--- config.mk ---
export PLATFORM = asap7
export DESIGN_NAME = alu_rr_sched_flat
export DESIGN_NICKNAME = d
export VERILOG_FILES = /design/src/rtl/alu_sched_pkg.sv /design/src/rtl/alu_rr_sched_if.sv /design/src/rtl/alu_rr_sched_rr_arbiter.sv /design/src/rtl/alu_rr_sched.sv /design/src/flat_wrapper.sv
export SDC_FILE = /design/constraint.sdc
export NUM_CORES = 1
export LEC_CHECK = 0
export ABC_AREA = 1
export ABC_CLOCK_PERIOD_IN_PS = 520
export BUFFER_PORTS_ARGS = -buffer_cell BUFx2_ASAP7_75t_R
export CAP_MARGIN = 20
export CORE_UTILIZATION = 56
export CORNER = BC
export CTS_BUF_LIST = BUFx4_ASAP7_75t_R
export CTS_CLUSTER_DIAMETER = 5
export DETAILED_ROUTE_END_ITERATION = 8
export HOLD_SLACK_MARGIN = 12.0
export PLACE_DENSITY = 0.89
export SLEW_MARGIN = 20
export SYNTH_ARGS = -nofsm -noshare
export SYNTH_HDL_FRONTEND = slang
export SYNTH_SLANG_ARGS = --single-unit
--- constraint.sdc ---
# times in ps, capacitances in fF
create_clock -name clk -period 520 [get_ports clk]
set_clock_uncertainty 10 [all_clocks]
set_input_delay 104 -clock clk [delete_from_list [all_inputs] [get_ports clk]]
set_output_delay 104 -clock clk [all_outputs]
set_load 1 [all_outputs]
--- src/rtl/alu_sched_pkg.sv ---
// Shared types and constants for the round-robin ALU scheduler:
// FSM states, ALU opcode encodings, mode-byte layout and opcode legality.
package alu_sched_pkg;

  typedef enum logic [1:0] {
    IDLE,
    ISSUE,
    CAPTURE,
    RESP
  } state_t;

  localparam logic [4:0] OP_ADD   = 5'd1;
  localparam logic [4:0] OP_AND   = 5'd2;
  localparam logic [4:0] OP_OR    = 5'd3;
  localparam logic [4:0] OP_XOR   = 5'd4;
  localparam logic [4:0] OP_PASSA = 5'd5;
  localparam logic [4:0] OP_PASSB = 5'd6;

  localparam int MODE_INV_A  = 0;
  localparam int MODE_INV_B  = 1;
  localparam int MODE_CIN    = 2;
  localparam int MODE_OP_LSB = 3;
  localparam int MODE_OP_MSB = 7;

  // Opcodes outside ADD..PASSB never reach the ALU.
  function automatic logic op_legal(input logic [7:0] mode);
    logic [4:0] op;
    op = mode[MODE_OP_MSB:MODE_OP_LSB];
    return (op >= OP_ADD) && (op <= OP_PASSB);
  endfunction

endpackage

--- src/rtl/alu_rr_sched_if.sv ---
// Requester-side request/response bus of the ALU scheduler.
// Request fields are flat vectors with one 8-bit slice per requester.
interface alu_rr_sched_if #(
  parameter int NREQ = 4,
  parameter int IDW  = 3
);
  logic [NREQ-1:0]   req_valid;
  logic [NREQ-1:0]   req_ready;
  logic [8*NREQ-1:0] req_a;
  logic [8*NREQ-1:0] req_b;
  logic [8*NREQ-1:0] req_mode;
  logic              resp_valid;
  logic              resp_ready;
  logic [IDW-1:0]    resp_id;
  logic [7:0]        resp_data;
  logic [7:0]        resp_status;
  logic              resp_err;

  modport master (
    output req_valid, req_a, req_b, req_mode, resp_ready,
    input  req_ready, resp_valid, resp_id, resp_data, resp_status, resp_err
  );

  modport slave (
    input  req_valid, req_a, req_b, req_mode, resp_ready,
    output req_ready, resp_valid, resp_id, resp_data, resp_status, resp_err
  );
endinterface

--- src/rtl/alu_rr_sched_rr_arbiter.sv ---
// Combinational round-robin arbiter: the search starts one past ptr and
// wraps modulo NREQ; the first requesting index wins.
module rr_arbiter #(
  parameter int NREQ = 4,
  parameter int IDW  = 3
) (
  input  logic [NREQ-1:0] req,
  input  logic [IDW-1:0]  ptr,
  output logic [NREQ-1:0] gnt,
  output logic [IDW-1:0]  idx,
  output logic            found
);

  // Walk distances from farthest to nearest so the nearest requester overwrites.
  always_comb begin
    gnt   = '0;
    idx   = '0;
    found = 1'b0;
    for (int k = NREQ; k >= 1; k--) begin
      for (int i = 0; i < NREQ; i++) begin
        if (req[i] && (i == ((int'(ptr) + k) % NREQ))) begin
          gnt    = '0;
          gnt[i] = 1'b1;
          idx    = IDW'(i);
          found  = 1'b1;
        end
      end
    end
  end

endmodule

--- src/rtl/alu_rr_sched.sv ---
// Shares one registered 8-bit ALU among NREQ requesters. One operation is
// in flight at a time: grant, issue to the ALU for one cycle, capture the
// registered result, then hold the response until it is accepted.
module alu_rr_sched
  import alu_sched_pkg::*;
#(
  parameter int NREQ = 4,
  parameter int IDW  = 3
) (
  input  logic          clk,
  input  logic          rst_n,
  alu_rr_sched_if.slave bus,
  output logic [7:0]    alu_a,
  output logic [7:0]    alu_b,
  output logic [7:0]    alu_mode,
  input  logic [7:0]    alu_out,
  input  logic [7:0]    alu_status,
  output logic          busy,
  output logic [15:0]   ops_done
);

  state_t          state;
  state_t          nstate;
  logic [IDW-1:0]  ptr;
  logic [NREQ-1:0] gnt;
  logic [IDW-1:0]  gnt_idx;
  logic            gnt_found;
  logic            grant;
  logic            sel_legal;
  logic [7:0]      sel_a;
  logic [7:0]      sel_b;
  logic [7:0]      sel_mode;
  logic [7:0]      op_a;
  logic [7:0]      op_b;
  logic [7:0]      op_mode;
  logic [7:0]      resp_data_q;
  logic [7:0]      resp_status_q;
  logic [IDW-1:0]  resp_id_q;
  logic            resp_err_q;
  logic [15:0]     ops_cnt;

  rr_arbiter #(
    .NREQ (NREQ),
    .IDW  (IDW)
  ) u_arb (
    .req   (bus.req_valid),
    .ptr   (ptr),
    .gnt   (gnt),
    .idx   (gnt_idx),
    .found (gnt_found)
  );

  assign grant     = (state == IDLE) && gnt_found;
  assign sel_legal = op_legal(sel_mode);

  // Select the winning requester's operands and mode.
  always_comb begin
    sel_a    = '0;
    sel_b    = '0;
    sel_mode = '0;
    for (int i = 0; i < NREQ; i++) begin
      if (gnt[i]) begin
        sel_a    = bus.req_a[8*i +: 8];
        sel_b    = bus.req_b[8*i +: 8];
        sel_mode = bus.req_mode[8*i +: 8];
      end
    end
  end

  // State register and round-robin pointer.
  always_ff @(posedge clk or negedge rst_n) begin
    if (!rst_n) begin
      state <= IDLE;
      ptr   <= IDW'(NREQ - 1);
    end else begin
      state <= nstate;
      if (grant) begin
        ptr <= gnt_idx;
      end
    end
  end

  // Next-state logic; illegal opcodes bypass the ALU entirely.
  always_comb begin
    nstate = state;
    case (state)
      IDLE:    if (gnt_found) nstate = sel_legal ? ISSUE : RESP;
      ISSUE:   nstate = CAPTURE;
      CAPTURE: nstate = RESP;
      RESP:    if (bus.resp_ready) nstate = IDLE;
      default: nstate = IDLE;
    endcase
  end

  // Operation latch; only read while in ISSUE, so it needs no reset.
  always_ff @(posedge clk) begin
    if (grant) begin
      op_a    <= sel_a;
      op_b    <= sel_b;
      op_mode <= sel_mode;
    end
  end

  // Response fields: ID/error at grant, ALU result at capture.
  always_ff @(posedge clk or negedge rst_n) begin
    if (!rst_n) begin
      resp_id_q     <= '0;
      resp_err_q    <= 1'b0;
      resp_data_q   <= '0;
      resp_status_q <= '0;
    end else if (grant) begin
      resp_id_q  <= gnt_idx;
      resp_err_q <= !sel_legal;
      if (!sel_legal) begin
        resp_data_q   <= '0;
        resp_status_q <= '0;
      end
    end else if (state == CAPTURE) begin
      resp_data_q   <= alu_out;
      resp_status_q <= alu_status;
    end
  end

  // Completed-response counter, wrapping at 16 bits.
  always_ff @(posedge clk or negedge rst_n) begin
    if (!rst_n) begin
      ops_cnt <= '0;
    end else if ((state == RESP) && bus.resp_ready) begin
      ops_cnt <= ops_cnt + 16'd1;
    end
  end

  // rst_n gates req_ready so no accept strobe is shown while held in reset.
  assign bus.req_ready   = ((state == IDLE) && rst_n) ? gnt : '0;
  assign bus.resp_valid  = (state == RESP);
  assign bus.resp_id     = resp_id_q;
  assign bus.resp_err    = resp_err_q;
  assign bus.resp_data   = resp_data_q;
  assign bus.resp_status = resp_status_q;

  assign alu_a    = (state == ISSUE) ? op_a    : 8'h00;
  assign alu_b    = (state == ISSUE) ? op_b    : 8'h00;
  assign alu_mode = (state == ISSUE) ? op_mode : 8'h00;

  assign busy     = (state != IDLE);
  assign ops_done = ops_cnt;

endmodule

--- src/flat_wrapper.sv ---
// flat-port wrapper written by rule: the top's interface ports become plain ports
module alu_rr_sched_flat import alu_sched_pkg::*;
#(
  parameter int NREQ = 4,
  parameter int IDW  = 3
)
  (clk, rst_n, alu_a, alu_b, alu_mode, alu_out, alu_status, busy, ops_done, bus_req_valid, bus_req_a, bus_req_b, bus_req_mode, bus_resp_ready, bus_req_ready, bus_resp_valid, bus_resp_id, bus_resp_data, bus_resp_status, bus_resp_err);
  alu_rr_sched_if #(.NREQ(NREQ), .IDW(IDW)) bus_i ();
  input  logic clk;
  input  logic rst_n;
  output logic [7:0] alu_a;
  output logic [7:0] alu_b;
  output logic [7:0] alu_mode;
  input  logic [7:0] alu_out;
  input  logic [7:0] alu_status;
  output logic busy;
  output logic [15:0] ops_done;
  input wire logic [$bits(bus_i.req_valid)-1:0] bus_req_valid;
  input wire logic [$bits(bus_i.req_a)-1:0] bus_req_a;
  input wire logic [$bits(bus_i.req_b)-1:0] bus_req_b;
  input wire logic [$bits(bus_i.req_mode)-1:0] bus_req_mode;
  input wire logic [$bits(bus_i.resp_ready)-1:0] bus_resp_ready;
  output wire logic [$bits(bus_i.req_ready)-1:0] bus_req_ready;
  output wire logic [$bits(bus_i.resp_valid)-1:0] bus_resp_valid;
  output wire logic [$bits(bus_i.resp_id)-1:0] bus_resp_id;
  output wire logic [$bits(bus_i.resp_data)-1:0] bus_resp_data;
  output wire logic [$bits(bus_i.resp_status)-1:0] bus_resp_status;
  output wire logic [$bits(bus_i.resp_err)-1:0] bus_resp_err;
  assign bus_i.req_valid = bus_req_valid;
  assign bus_i.req_a = bus_req_a;
  assign bus_i.req_b = bus_req_b;
  assign bus_i.req_mode = bus_req_mode;
  assign bus_i.resp_ready = bus_resp_ready;
  assign bus_req_ready = bus_i.req_ready;
  assign bus_resp_valid = bus_i.resp_valid;
  assign bus_resp_id = bus_i.resp_id;
  assign bus_resp_data = bus_i.resp_data;
  assign bus_resp_status = bus_i.resp_status;
  assign bus_resp_err = bus_i.resp_err;
  alu_rr_sched #(.NREQ(NREQ), .IDW(IDW)) u_core (.clk(clk), .rst_n(rst_n), .bus(bus_i), .alu_a(alu_a), .alu_b(alu_b), .alu_mode(alu_mode), .alu_out(alu_out), .alu_status(alu_status), .busy(busy), .ops_done(ops_done));
endmodule
--- asap7_excerpts/config.mk ---
# From asap7/config.mk (excerpt)
# The design's config.mk overrides what is set with ?=.
export DONT_USE_CELLS          = *x1p*_ASAP7* *xp*_ASAP7*
export DONT_USE_CELLS          += SDF* ICG*
export PLACE_DENSITY ?= 0.60
export MIN_ROUTING_LAYER       ?= M2
export MIN_CLK_ROUTING_LAYER   ?= M4
export MAX_ROUTING_LAYER       ?= M7
--- asap7_excerpts/tech.lef ---
# From asap7/lef/asap7_tech_1x_201209.lef (excerpt)
LAYER M2
  TYPE ROUTING ;
  DIRECTION HORIZONTAL ;
  WIDTH 0.018 ;
  PITCH 0.045 0.036 ;
END M2
LAYER M3
  TYPE ROUTING ;
  DIRECTION VERTICAL ;
  PITCH 0.036 ;
  WIDTH 0.018 ;
END M3
LAYER M4
  TYPE ROUTING ;
  DIRECTION HORIZONTAL ;
  PITCH 0.048 ;
  WIDTH 0.024 ;
END M4
LAYER M5
  TYPE ROUTING ;
  DIRECTION VERTICAL ;
  PITCH 0.048 ;
  WIDTH 0.024 ;
END M5
LAYER M6
  TYPE ROUTING ;
  DIRECTION HORIZONTAL ;
  PITCH 0.064 ;
  WIDTH 0.032 ;
END M6
LAYER M7
  TYPE ROUTING ;
  DIRECTION VERTICAL ;
  PITCH 0.064 ;
  WIDTH 0.032 ;
  TYPE ROUTING ;
  DIRECTION VERTICAL ;
END M7
# From asap7/lef/asap7sc7p5t_28_R_1x_220121a.lef (excerpt)
SITE asap7sc7p5t
  CLASS CORE ;
  SIZE 0.054 BY 0.270 ;
END asap7sc7p5t
--- asap7_excerpts/setRC.tcl ---
# From asap7/setRC.tcl (excerpt)
# kohm/um and fF/um, for estimates until the routed wires are extracted.
set_layer_rc -layer M2 -resistance 4.62311E-02 -capacitance 1.84542E-01
set_layer_rc -layer M3 -resistance 3.63251E-02 -capacitance 1.53955E-01
set_layer_rc -layer M4 -resistance 2.03083E-02 -capacitance 1.89434E-01
set_layer_rc -layer M5 -resistance 1.93005E-02 -capacitance 1.71593E-01
set_layer_rc -layer M6 -resistance 1.18619E-02 -capacitance 1.76146E-01
set_layer_rc -layer M7 -resistance 1.25311E-02 -capacitance 1.47030E-01
set_wire_rc -signal -resistance 3.23151E-02 -capacitance 1.73323E-01
set_wire_rc -clock -resistance 5.13971E-02 -capacitance 1.44549E-01
--- asap7_excerpts/cells.lib ---
/* Parts of the Liberty data used for synthesis and timing (excerpt, values as in the source).
   Cells: for some kinds of gate, the type with the most total area after synthesis of run 1. Some
   cells of the worst setup path after synthesis of run 1 are included. Some of that path's arcs
   have their delay table, with only the index points near the path's slews and loads. All files
   have the units and conditions of the first. Everything else is left out. */
/* asap7/lib/NLDM/asap7sc7p5t_INVBUF_RVT_FF_nldm_220122.lib.gz */
library (asap7sc7p5t_INVBUF_RVT_FF_nldm_211120) {
  delay_model : table_lookup;
  capacitive_load_unit (1,ff);
  leakage_power_unit : "1pW";
  time_unit : "1ps";
  voltage_unit : "1V";
  input_threshold_pct_fall : 50;
  input_threshold_pct_rise : 50;
  nom_temperature : 0;
  nom_voltage : 0.77;
  output_threshold_pct_fall : 50;
  output_threshold_pct_rise : 50;
  slew_lower_threshold_pct_fall : 10;
  slew_lower_threshold_pct_rise : 10;
  slew_upper_threshold_pct_fall : 90;
  slew_upper_threshold_pct_rise : 90;
  operating_conditions (PVT_0P77V_0C) {
    process : 1;
    temperature : 0;
    voltage : 0.77;
  }
  lu_table_template (delay_template_7x7_x1) {
    variable_1 : input_net_transition;
    variable_2 : total_output_net_capacitance;
  }
  cell (BUFx2_ASAP7_75t_R) {
    area : 0.0729;
    pin (Y) {
      direction : output;
      function : "A";
      max_capacitance : 92.16;
      timing () {
        related_pin : "A";
        timing_sense : positive_unate;
        timing_type : combinational;
        cell_fall (delay_template_7x7_x1) {
          index_1 ("5, 10, 20");
          index_2 ("5.76, 11.52");
          values ( \
            "19.421, 26.363", \
            "21.0313, 27.9712", \
            "24.1683, 31.066" \
          );
        }
      }
    }
    pin (A) {
      direction : input;
      capacitance : 0.577042;
    }
  }
}
/* asap7/lib/NLDM/asap7sc7p5t_OA_RVT_FF_nldm_211120.lib.gz */
library (asap7sc7p5t_OA_RVT_FF_nldm_211120) {
  lu_table_template (delay_template_7x7_x1) {
    variable_1 : input_net_transition;
    variable_2 : total_output_net_capacitance;
  }
  cell (OAI21x1_ASAP7_75t_R) {
    area : 0.11664;
    pin (Y) {
      direction : output;
      function : "(!A1 * !A2) + (!B)";
      max_capacitance : 46.08;
      timing () {
        related_pin : "A2";
        timing_sense : negative_unate;
        timing_type : combinational;
        cell_rise (delay_template_7x7_x1) {
          index_1 ("20, 40");
          index_2 ("0.72, 1.44");
          values ( \
            "10.6223, 12.7978", \
            "13.2696, 15.9262" \
          );
        }
      }
    }
    pin (A1) {
      direction : input;
      capacitance : 1.23921;
    }
    pin (A2) {
      direction : input;
      capacitance : 1.07892;
    }
    pin (B) {
      direction : input;
      capacitance : 1.37889;
    }
  }
}
/* asap7/lib/NLDM/asap7sc7p5t_SIMPLE_RVT_FF_nldm_211120.lib.gz */
library (asap7sc7p5t_SIMPLE_RVT_FF_nldm_250407) {
  lu_table_template (delay_template_7x7) {
    variable_1 : input_net_transition;
    variable_2 : total_output_net_capacitance;
  }
  cell (AND3x1_ASAP7_75t_R) {
    area : 0.08748;
    pin (Y) {
      direction : output;
      function : "(A * B * C)";
      max_capacitance : 46.08;
      timing () {
        related_pin : "A";
        timing_sense : positive_unate;
        timing_type : combinational;
        cell_rise (delay_template_7x7) {
          index_1 ("10, 20, 40");
          index_2 ("0.72, 1.44");
          values ( \
            "17.3127, 19.9042", \
            "19.8466, 22.4517", \
            "23.2598, 25.891" \
          );
        }
      }
    }
    pin (A) {
      direction : input;
      capacitance : 0.653322;
    }
    pin (B) {
      direction : input;
      capacitance : 0.612447;
    }
    pin (C) {
      direction : input;
      capacitance : 0.645417;
    }
  }
  cell (NAND2x1_ASAP7_75t_R) {
    area : 0.08748;
    cell_leakage_power : 73.0228;
    leakage_power () {
      value : 73.0228;
    }
    pin (Y) {
      direction : output;
      function : "(!A) + (!B)";
      max_capacitance : 46.08;
    }
    pin (A) {
      direction : input;
      capacitance : 1.07898;
    }
    pin (B) {
      direction : input;
      capacitance : 1.08055;
    }
  }
  cell (NOR2x1_ASAP7_75t_R) {
    area : 0.08748;
    cell_leakage_power : 45.8729;
    leakage_power () {
      value : 45.8729;
    }
    pin (Y) {
      direction : output;
      function : "(!A * !B)";
      max_capacitance : 46.08;
    }
    pin (A) {
      direction : input;
      capacitance : 1.08944;
    }
    pin (B) {
      direction : input;
      capacitance : 1.10419;
    }
  }
  cell (NOR2x2_ASAP7_75t_R) {
    area : 0.1458;
    pin (Y) {
      direction : output;
      function : "(!A * !B)";
      max_capacitance : 92.16;
      timing () {
        related_pin : "B";
        timing_sense : negative_unate;
        timing_type : combinational;
        cell_rise (delay_template_7x7) {
          index_1 ("20, 40, 80");
          index_2 ("2.88, 5.76, 11.52");
          values ( \
            "12.0381, 16.54, 24.08", \
            "15.2468, 21.14, 30.3126", \
            "19.5049, 27.2185, 39.2934" \
          );
        }
      }
    }
    pin (A) {
      direction : input;
      capacitance : 2.10831;
    }
    pin (B) {
      direction : input;
      capacitance : 2.22658;
    }
  }
}
/* asap7/lib/NLDM/asap7sc7p5t_SEQ_RVT_FF_nldm_220123.lib */
library (asap7sc7p5t_SEQ_RVT_FF_nldm_220123) {
  cell (DFFASRHQNx1_ASAP7_75t_R) {
    area : 0.37908;
    leakage_power () {
      value : 190.671;
    }
    pin (QN) {
      direction : output;
      function : "IQN";
      max_capacitance : 46.08;
    }
    pin (CLK) {
      direction : input;
      capacitance : 0.503152;
    }
    pin (D) {
      direction : input;
      capacitance : 0.623429;
    }
    pin (RESETN) {
      direction : input;
      capacitance : 0.802909;
    }
    pin (SETN) {
      direction : input;
      capacitance : 1.16446;
    }
    ff (IQN,IQNN) {
      clear : "!SETN";
      clocked_on : "CLK";
      next_state : "!D";
      preset : "!RESETN";
    }
  }
}
# --- Cells and area after synthesis of run 1, for the excerpt's cell types ---
synth_cell_usage:
  columns: ["cell", "count", "total_area_um2"]
  rows:
  - ["DFFASRHQNx1", 39, 14.784]
  - ["NAND2x1", 56, 4.899]
  - ["NOR2x1", 49, 4.287]
  - ["OAI21x1", 32, 3.732]
  - ["AND3x1", 30, 2.624]
  - ["BUFx2", 23, 1.677]
  - ["NOR2x2", 4, 0.583]
  - ["other types (25)", 260, 29.204]
  - ["all cells", 493, 61.790]

# --- Worst setup path after synthesis of run 1, arc by arc ---
# OpenSTA, ideal clock, no wires.
synth_path_start:
  path_type: "input port to output port"
  port_arrival_ps: 104.0
synth_arcs:
  columns: ["cell", "arc", "edge_in_out", "in_slew_ps", "fanout", "load_cap_fF", "cell_delay_ps", "t_out_ps"]
  rows:
  - ["BUFx2", "A to Y", "fall to fall", 0.0, 7, 6.44, 18.6, 122.6]
  - ["NAND3x1", "C to Y", "fall to rise", 18.9, 4, 4.55, 26.1, 148.7]
  - ["NAND3x1", "A to Y", "rise to fall", 38.0, 2, 2.51, 15.6, 164.3]
  - ["OAI21x1", "A2 to Y", "fall to rise", 22.5, 1, 1.09, 12.1, 176.4]
  - ["AOI21x1", "A2 to Y", "rise to fall", 14.7, 3, 5.08, 16.8, 193.2]
  - ["NOR2x2", "B to Y", "fall to rise", 27.5, 5, 4.39, 15.9, 209.1]
  - ["BUFx2", "A to Y", "rise to rise", 21.0, 10, 5.04, 22.7, 231.7]
  - ["AND3x1", "A to Y", "rise to rise", 18.1, 1, 1.00, 20.4, 252.1]
synth_path_end:
  t_arrival_ps: 252.1
  required_ps: 406.0
  slack_ps: 153.9

==> flow_summary.yaml, run 1 <==
clock_network:
  cts_setup_buffers: 0
  htree_levels: 3
  tritoncts_num_sinks: 63
  cts_buffers: 9
  cts.clk_slew.worst_paths_ps: 16
  clock_path_buffers: 2
  cts_tree: "built"
  postCtsResizedCells: 0
  clk_root_buffer_cell: "BUFx4_ASAP7_75t_R"
  ctsHoldBuffers: 0
  clk-insertion-delay-late_ps: 46
floorplan:
  io_pins: 185
  placement_rows: 38
  die_height_um: 12.5
  fp.dieArea_sq_um: 156
  fp.dieW_um: 12.5
  design.core.area_sq_um: 107
  floorplan.initialDensity_pct: 57.5
outcome:
  outcome: "finished, final reports clean"
worst_hold_path:
  hold_path_class: "reg2reg"
  worst_hold_startpoint: "u_core.bus.resp_data[1]"
critical_path:
  timing.critical_path.arrival_ps: 338
  critPathMaxFanout: 23
  worst_setup_path_end_kind: "primary output"
  startpoint: "u_core.ptr[1]"
  worstPathRequired_ps: 406
  timing.critical_path.from_type: "flip-flop"
  setup.worst_path.class: "reg2out"
  start_of_the_worst_register_to_register_path: "u_core.ptr[0]"
sta:
  hold_violations: 0
  max_freq_ghz: 2.21
  total_negative_setup_slacks_ps: 0
  finalWorstSetupSlack_ps: 68.3
  final_max_slew_viol_count: 0
  finalCritPeriodShare_pct: 86.9
  relSlewSlack_pct: 54.1
  setup_viol_count_final: 0
  layout_min_cycle_time_ps: 452
  worstMarginPinSlew_ps: 147
  rsz0062_at_grt: "no"
placement:
  dp_hpwl_mm: 1.16
  portbufs: 183
  worst_slack_at_placement_ps: 115
  dp.cells: 765
  dpl_cell_area_sq_um: 76.7
  globalplace.congestion: 0.569
cells_and_area:
  n_antenna_cell: 0
  flow.area_growth_from_synthesis_pct: 26.5
  post_route_cells_drive_above_1_share_pct: 33.8
  finish.cell_count_without_fillers: 781
  stdcell_area_sq_um: 78.2
  final_nets: 819
logic_synthesis:
  area_of_the_mapped_netlist_sq_um: 61.8
  netlist.area_leader.share_pct: 23.9
  yosys.cell_types.count: 32
  synth_area_leader_cell: "DFFASRHQNx1_ASAP7_75t_R"
  dominant_cells_by_area_after_synthesis: "DFFASRHQNx1_ASAP7_75t_R (24%), DFFHQNx1_ASAP7_75t_R (11%), NAND2x1_ASAP7_75t_R (7.9%), NOR2x1_ASAP7_75t_R (6.9%), INVx1_ASAP7_75t_R (6.3%)"
  synth-async-reset-ratio_pct: 61.9
  yosys.cell_count.top_type: "INVx1_ASAP7_75t_R"
  synth_sequential_area_ratio_pct: 35.3
  synth_common_cells: "INVx1_ASAP7_75t_R (89), NAND2x1_ASAP7_75t_R (56), NOR2x1_ASAP7_75t_R (49)"
  syn_inst: 493
  most_instantiated_flip_flop_cell_in_the_synthesis_netlist: "DFFASRHQNx1_ASAP7_75t_R"
  syn-mean-instance-area_sq_um: 0.125
  synth.ff_latch_count: 63
  synthesis.yosys.warnings: 1
global_route:
  number_of_global_route_vias_before_repair: 5043
  global_route.usage.total_pct: 11.2
  globalRoute.totalOverflow: 0
  grt_pass1_wl_mm: 2.25
  grt_max_degree: 45
pwr:
  total_power_mw: 1.22
  p_switching_mw: 0.538
  comb_power_share_pct: 57.1
  cellLeakagePower_nw: 41.0
  vdd.ir_drop.worst_v: 0.00722
  seq_power_share_pct: 33.2
  switching_share_pct: 44.0
  power.density_nw_per_um2: 15600
  clkPwrFrac_pct: 9.8
  internal_power_mw: 0.683
routing:
  postRouteWirelength_mm: 1.40
  route.detailed.vias_per_inst: 6.51
  dr.pass1.iters: 5
  route.antenna.remaining_nets: 0
  number_of_drc_markers_after_the_initial_detailed_route_iteration: 126
  routedWlPerCell_um: 1.80
  remaining_drc_errors: 0
  num_vias: 5084
run:
  max_capacitance_violation_count: 0
through the flow:
stage | hold WS (ps) | util [%]
floorplan | 26.9 | -
global placement | 28.0 | 71.4
detailed placement | 28.2 | 71.4
CTS | 28.4 | 72.7
global route | 29.6 | 72.7
finish | 28.0 | 72.7
routing by layer:
layer  GRT usage (%)  up-vias  wire length (um)
M1                 -     1988                 -
M2              23.5     2553               453
M3              21.4      443               635
M4              6.67      100               239
M5              3.50        0                75
M6                 0        0                 0
M7                 0        -                 0
path summary, 6_finish.rpt:
kind,endpoint,slack [ps],depth (start not counted)
worst min-delay path,u_core.bus.resp_data[1],28,1
worst max-delay path,bus_req_ready[2],68,8
max in group asynchronous,u_core.ptr[0],371,1
min in group asynchronous,u_core.bus.resp_data[6],69,1
worst min register to register,u_core.bus.resp_data[1],28,1
worst max register to register,u_core.bus.resp_status[6],111,14
registers in the layout, indices dropped and copies added, names as in the netlist:
signal and cells:
u_core.state 2, u_core.bus.resp_id 2, u_core.ptr 2, u_core.bus.resp_data 8, u_core.op_mode 8, u_core.op_b 8
u_core.ops_done 16, u_core.op_a 8, u_core.bus.resp_err 1, u_core.bus.resp_status 8
cell type report:
class / instances / area, sq um
Timing Repair Buffer: 185 / 13.5
Tap cell: 76 / 2.22
Sequential cell: 63 / 21.8
Inverter: 92 / 4.07
Multi-Input combinational cell: 309 / 33.4
Clock buffer: 11 / 1.12
Clock inverter: 5 / 0.306
Tie cell: 40 / 1.75
Fill cell: 568 / 29.3
layout by cell type, fill, tap and decap left out, types with 8 or more instances in the layout:
cell,count
NAND3x1_ASAP7_75t_R,10
AOI21x1_ASAP7_75t_R,11
INVx1_ASAP7_75t_R,90
NOR2x1_ASAP7_75t_R,49
NAND2x1_ASAP7_75t_R,56
TIEHIx1_ASAP7_75t_R,39
DFFASRHQNx1_ASAP7_75t_R,39
AO21x1_ASAP7_75t_R,35
BUFx4_ASAP7_75t_R,11
AND2x2_ASAP7_75t_R,8
BUFx2_ASAP7_75t_R,183
AO221x1_ASAP7_75t_R,19
AO32x1_ASAP7_75t_R,19
DFFHQNx1_ASAP7_75t_R,24
XOR2x2_ASAP7_75t_R,16
OAI21x1_ASAP7_75t_R,32
AND3x1_ASAP7_75t_R,30
logic make-up (layout without fill, tap and decap cells):
family / after synthesis / count (layout) / synth area share (%)
and+or+nand+nor: 173 / 173 / 27.8
AOI/OAI and AO/OA: 120 / 120 / 22.1
buffers and inverters: 119 / 293 / 10.5
DFF: 63 / 63 / 35.3
xor gates and xnor gates: 16 / 16 / 4.15
other: 2 / 40 / 0.142
power groups by stage:
stage | combinational, mW | clock (mW) | sequential, mW
after CTS | 0.698 | 0.120 | 0.405
after global placement | 0.686 | 0 | 0.408
final | 0.697 | 0.119 | 0.405
after global routing | 0.731 | 0.126 | 0.411
after detailed placement | 0.696 | 0 | 0.411
after floorplan | 0.615 | 0 | 0.380
worst max-delay path, cell delays in order (launching register included):
cell and delay, ps:
DFFASRHQNx1_ASAP7_75t_R 92, INVx2_ASAP7_75t_R 29, NOR2x2_ASAP7_75t_R 15, NAND2x1_ASAP7_75t_R 27, AND3x1_ASAP7_75t_R 26, AOI21x1_ASAP7_75t_R 18, NOR2x2_ASAP7_75t_R 33, AND3x1_ASAP7_75t_R 26
BUFx2_ASAP7_75t_R 15
(Power assumes the default switching activity.)
==> inputs of run 2 (changes only) <==
--- a/config.mk
+++ b/config.mk
@@ -16,6 +16,7 @@
 export DETAILED_ROUTE_END_ITERATION = 8
 export HOLD_SLACK_MARGIN = 12.0
 export PLACE_DENSITY = 0.89
+export RECOVER_POWER = 100
 export SLEW_MARGIN = 20
 export SYNTH_ARGS = -nofsm -noshare
 export SYNTH_HDL_FRONTEND = slang
==> flow_summary.yaml, run 2 (synthesis gave the netlist of run 1 again) <==
sta:
  hold_violations: 0
  worstMarginPinSlew_ps: 146
  relSlewSlack_pct: 54.4
  rsz0062_at_grt: "no"
  finalWorstSetupSlack_ps: 54.8
  setup_viol_count_final: 0
  max_freq_ghz: 2.15
  final.hold.worst_slack_ps: 28.0
  total_negative_setup_slacks_ps: 0
  final_max_slew_viol_count: 0
  finalCritPeriodShare_pct: 89.5
  layout_min_cycle_time_ps: 465
critical_path:
  critPathMaxFanout: 23
  critical-path-max-stage-delay_ps: 90
  worst_setup_path_end_kind: "primary output"
  timing.critical_path.from_type: "flip-flop"
  crit_chain: "INVx1 -> NOR2x2 -> NAND2x1 -> AND3x1 -> AOI21x1 -> NOR2x2 -> AND3x1 -> BUFx2"
  setup.worst_path.class: "reg2out"
  crit_slowest_cell: "DFFASRHQNx1_ASAP7_75t_R"
  worstPathRequired_ps: 406
  timing.critical_path.arrival_ps: 351
clock_network:
  cts_tree: "built"
  postCtsResizedCells: 0
  htree_levels: 3
  cts.clk_slew.worst_paths_ps: 16
  tritoncts_num_sinks: 63
  ctsHoldBuffers: 0
  clk-insertion-delay-late_ps: 46
  cts_buffers: 9
  clock_path_buffers: 2
  cts_setup_buffers: 0
  clk_root_buffer_cell: "BUFx4_ASAP7_75t_R"
routing:
  dr_wl_m3_um: 637
  route.antenna.remaining_nets: 0
  wl_m4_um: 237
  number_of_drc_markers_after_the_initial_detailed_route_iteration: 112
  top_signal_layer_used: "M5"
  num_vias: 5068
  m2Wirelength_um: 449
  dr.pass1.iters: 4
  routedWlPerCell_um: 1.79
  postRouteWirelength_mm: 1.40
  route.detailed.vias_per_inst: 6.49
  remaining_drc_errors: 0
placement:
  dp.cells: 765
  worst_slack_at_placement_ps: 115
  globalplace.congestion: 0.569
  dp_hpwl_mm: 1.16
  portbufs: 183
  dpl_cell_area_sq_um: 76.7
cells_and_area:
  final_nets: 819
  largest_reg_flops: 16
  stdcell_area_sq_um: 78.0
  most_used_cells_in_the_layout_excluding_fill_and_tap_cells: "BUFx2_ASAP7_75t_R (184), INVx1_ASAP7_75t_R (92), NAND2x1_ASAP7_75t_R (58)"
  final_core_utilization_pct: 72.6
  finish.cell_count_without_fillers: 781
  post_route_cells_drive_above_1_share_pct: 33.2
  n_antenna_cell: 0
  flow.area_growth_from_synthesis_pct: 26.3
  fillCellCount: 572
  layout_commonest_cell: "BUFx2_ASAP7_75t_R"
worst_hold_path:
  hold_path_class: "reg2reg"
floorplan:
  floorplan.initialDensity_pct: 57.5
  fp.dieW_um: 12.5
  design.core.area_sq_um: 107
  io_pins: 185
  die_height_um: 12.5
  placement_rows: 38
  fp.dieArea_sq_um: 156
pwr:
  power.density_nw_per_um2: 15600
  vdd.ir_drop.worst_v: 0.00708
  total_power_mw: 1.22
  cellLeakagePower_nw: 40.8
global_route:
  global_route.usage.total_pct: 11.2
  globalRoute.totalOverflow: 0
  grt_max_degree: 45
  grt_pass1_wl_mm: 2.25
  number_of_global_route_vias_before_repair: 5043
run:
  max_capacitance_violation_count: 0
outcome:
  outcome: "finished, final reports clean"
[run 2: metal layers]
metal,track usage (%),up-vias
M7,0,-
M6,0,0
M5,3.50,0
M4,6.67,98
M3,21.4,434
M2,23.5,2548
M1,-,1988
[run 2: worst paths after layout]
check	from	endpoint	slack (ps)	depth (start not counted)
setup / recovery	u_core.ptr[1]	bus_req_ready[2]	55	8
hold / removal	u_core.bus.resp_data[1]	u_core.bus.resp_data[1]	28	1
setup reg to reg	u_core.ptr[0]	u_core.bus.resp_status[6]	84	14
hold reg to reg	u_core.bus.resp_data[1]	u_core.bus.resp_data[1]	28	1
max in group asynchronous	rst_n	u_core.ptr[0]	371	1
min in group asynchronous	rst_n	u_core.bus.resp_data[6]	69	1
[run 2: final cells by class]
class	instances	area, sq um	area share [%]
Multi-Input combinational cell	309	33.3	42.7
Clock inverter	5	0.306	0.392
Clock buffer	11	1.12	1.44
Inverter	92	4.04	5.18
Tie cell	40	1.75	2.24
Tap cell	76	2.22	2.84
Timing Repair Buffer	185	13.5	17.3
Sequential cell	63	21.8	27.9
[run 2: worst max-delay path: cells and delay by family (launching register included)]
family | cells | cell delay [ps]
buffers and inverters | 2 | 57
AO/OA/AOI/OAI | 1 | 18
flip-flops | 1 | 90
AND/OR/NAND/NOR | 5 | 129
[run 2: where the power goes]
group / total [mW] / switching [mW] / internal, mW
Sequential: 0.404 / 0.0904 / 0.314
Clock: 0.119 / 0.0652 / 0.0538
Combinational: 0.694 / 0.379 / 0.315
Total: 1.22 / 0.535 / 0.683
==> inputs of run 3 (changes only) <==
--- a/config.mk
+++ b/config.mk
@@ -6,16 +6,17 @@
 export NUM_CORES = 1
 export LEC_CHECK = 0
 export ABC_AREA = 1
-export ABC_CLOCK_PERIOD_IN_PS = 520
+export ABC_CLOCK_PERIOD_IN_PS = 420
 export BUFFER_PORTS_ARGS = -buffer_cell BUFx2_ASAP7_75t_R
 export CAP_MARGIN = 20
-export CORE_UTILIZATION = 56
+export CORE_UTILIZATION = 47
 export CORNER = BC
 export CTS_BUF_LIST = BUFx4_ASAP7_75t_R
 export CTS_CLUSTER_DIAMETER = 5
 export DETAILED_ROUTE_END_ITERATION = 8
+export GPL_ROUTABILITY_DRIVEN = 1
 export HOLD_SLACK_MARGIN = 12.0
-export PLACE_DENSITY = 0.89
+export PLACE_DENSITY = 0.92
 export RECOVER_POWER = 100
 export SLEW_MARGIN = 20
 export SYNTH_ARGS = -nofsm -noshare
==> constraint.sdc (replaced) <==
# times in ps, capacitances in fF
create_clock -name clk -period 420 [get_ports clk]
set_clock_uncertainty 10 [all_clocks]
set_input_delay 84 -clock clk [delete_from_list [all_inputs] [get_ports clk]]
set_output_delay 84 -clock clk [all_outputs]
set_load 1 [all_outputs]
==> flow_summary.yaml, run 3 (synthesis gave the netlist of run 1 again) <==
cells_and_area:
  post_route_cells_drive_above_1_share_pct: 34.2
  flow.area_growth_from_synthesis_pct: 27.8
  layout_commonest_cell: "BUFx2_ASAP7_75t_R"
  most_used_cells_in_the_layout_excluding_fill_and_tap_cells: "BUFx2_ASAP7_75t_R (187), INVx1_ASAP7_75t_R (91), NAND2x1_ASAP7_75t_R (57)"
  largest_reg_flops: 16
  final_nets: 827
  n_antenna_cell: 0
sta:
  final_max_slew_viol_count: 0
  hold_violations: 0
  finalWorstSetupSlack_ps: 20.1
  relSlewSlack_pct: 53.6
  max_freq_ghz: 2.50
  finalCritPeriodShare_pct: 95.2
  total_negative_setup_slacks_ps: 0
  setup_viol_count_final: 0
  rsz0062_at_grt: "no"
  layout_min_cycle_time_ps: 400
  worstMarginPinSlew_ps: 149
routing:
  route.antenna.remaining_nets: 0
  route.detailed.vias_per_inst: 6.44
  remaining_drc_errors: 0
  number_of_drc_markers_after_the_initial_detailed_route_iteration: 145
  routedWlPerCell_um: 1.79
  num_vias: 5135
  dr.pass1.iters: 4
  postRouteWirelength_mm: 1.42
clock_network:
  clk_root_buffer_cell: "BUFx4_ASAP7_75t_R"
  cts_tree: "built"
  postCtsResizedCells: 0
  cts_buffers: 9
  tritoncts_num_sinks: 63
  cts_setup_buffers: 0
  cts.clk_slew.worst_paths_ps: 16
  clock_path_buffers: 2
  clk-insertion-delay-late_ps: 46
  ctsHoldBuffers: 0
  htree_levels: 3
floorplan:
  fp.dieArea_sq_um: 181
  placement_rows: 42
  die_height_um: 13.5
  floorplan.initialDensity_pct: 47.8
  fp.dieW_um: 13.5
  io_pins: 185
  design.core.area_sq_um: 129
critical_path:
  worstPathRequired_ps: 326
  path_delay_family: "simple AND/OR/NAND/NOR gates"
  worst_setup_path_end_kind: "primary output"
  critical_path.n_buffers_inverters: 2
  critical-path-max-stage-delay_ps: 65
  timing.critical_path.from_type: "flip-flop"
  crit_chain: "BUFx2 -> NAND3x1 -> NAND3x1 -> OAI21x1 -> AOI21x1 -> NOR2x2 -> AND3x1 -> BUFx2"
  crit_slowest_cell: "DFFASRHQNx1_ASAP7_75t_R"
  timing.critical_path.arrival_ps: 306
  setup.worst_path.class: "reg2out"
  critPathMaxFanout: 23
placement:
  worst_slack_at_placement_ps: 57.5
  globalplace.congestion: 0.584
  dp_hpwl_mm: 1.18
  portbufs: 183
pwr:
  power.density_nw_per_um2: 19200
  cellLeakagePower_nw: 41.4
  vdd.ir_drop.worst_v: 0.00476
outcome:
  outcome: "finished, final reports clean"
global_route:
  number_of_global_route_vias_before_repair: 5014
  global_route.usage.total_pct: 9.69
  grt_max_degree: 45
  grt_pass1_wl_mm: 2.28
  globalRoute.totalOverflow: 0
run:
  max_capacitance_violation_count: 0
worst_hold_path:
  hold_path_class: "reg2reg"
## run 3: per-layer routing
metal	global-route usage [%]	wire [um]	up-vias
M5	4.02	91	0
M3	18.2	634	421
M2	21.0	486	2599
M7	0	0	-
M1	-	-	2005
M4	4.66	211	110
M6	0	0	0
## run 3: power breakdown
group | switching, mW | internal (mW) | leakage (nW)
combinational | 0.503 | 0.396 | 32.1
sequential | 0.0843 | 0.389 | 8.25
clock | 0.0795 | 0.0666 | 1.02
## run 3: per-stage QoR
step           power (mW)  hold WS (ps)  utilization, %  area, sq um  cells
2_1_floorplan        1.23          26.9               -         63.5    531
3_3_place_gp         1.37          27.9            60.2         77.7    781
3_5_place_dp         1.38          28.2            60.2         77.7    781
4_1_cts              1.53          28.4            61.3         79.2    797
5_1_grt              1.58          29.5            61.1         79.0    797
6_report             1.52          28.3            61.1         79.0    797
## run 3: final timing paths
| kind | startpoint | end | slack [ps] | cells after the start |
|---|---|---|---|---|
| min | u_core.bus.resp_data[2] | u_core.bus.resp_data[2] | 28 | 1 |
| max | u_core.ptr[1] | bus_req_ready[2] | 20 | 8 |
| min reg2reg | u_core.bus.resp_data[2] | u_core.bus.resp_data[2] | 28 | 1 |
| min in group asynchronous | rst_n | u_core.bus.resp_status[4] | 73 | 2 |
| max in group asynchronous | rst_n | u_core.ptr[0] | 275 | 2 |
| max reg2reg | u_core.ptr[1] | u_core.bus.resp_status[3] | 34 | 11 |
## run 3: final cells by class
type	instances	area [sq um]
clock buffer	11	1.12
clock inverter	5	0.306
fill	647	50.2
inverter	92	4.05
multi-input combinational	309	33.4
sequential	63	21.8
tap	84	2.45
tie	40	1.75
timing repair buffer	193	14.2
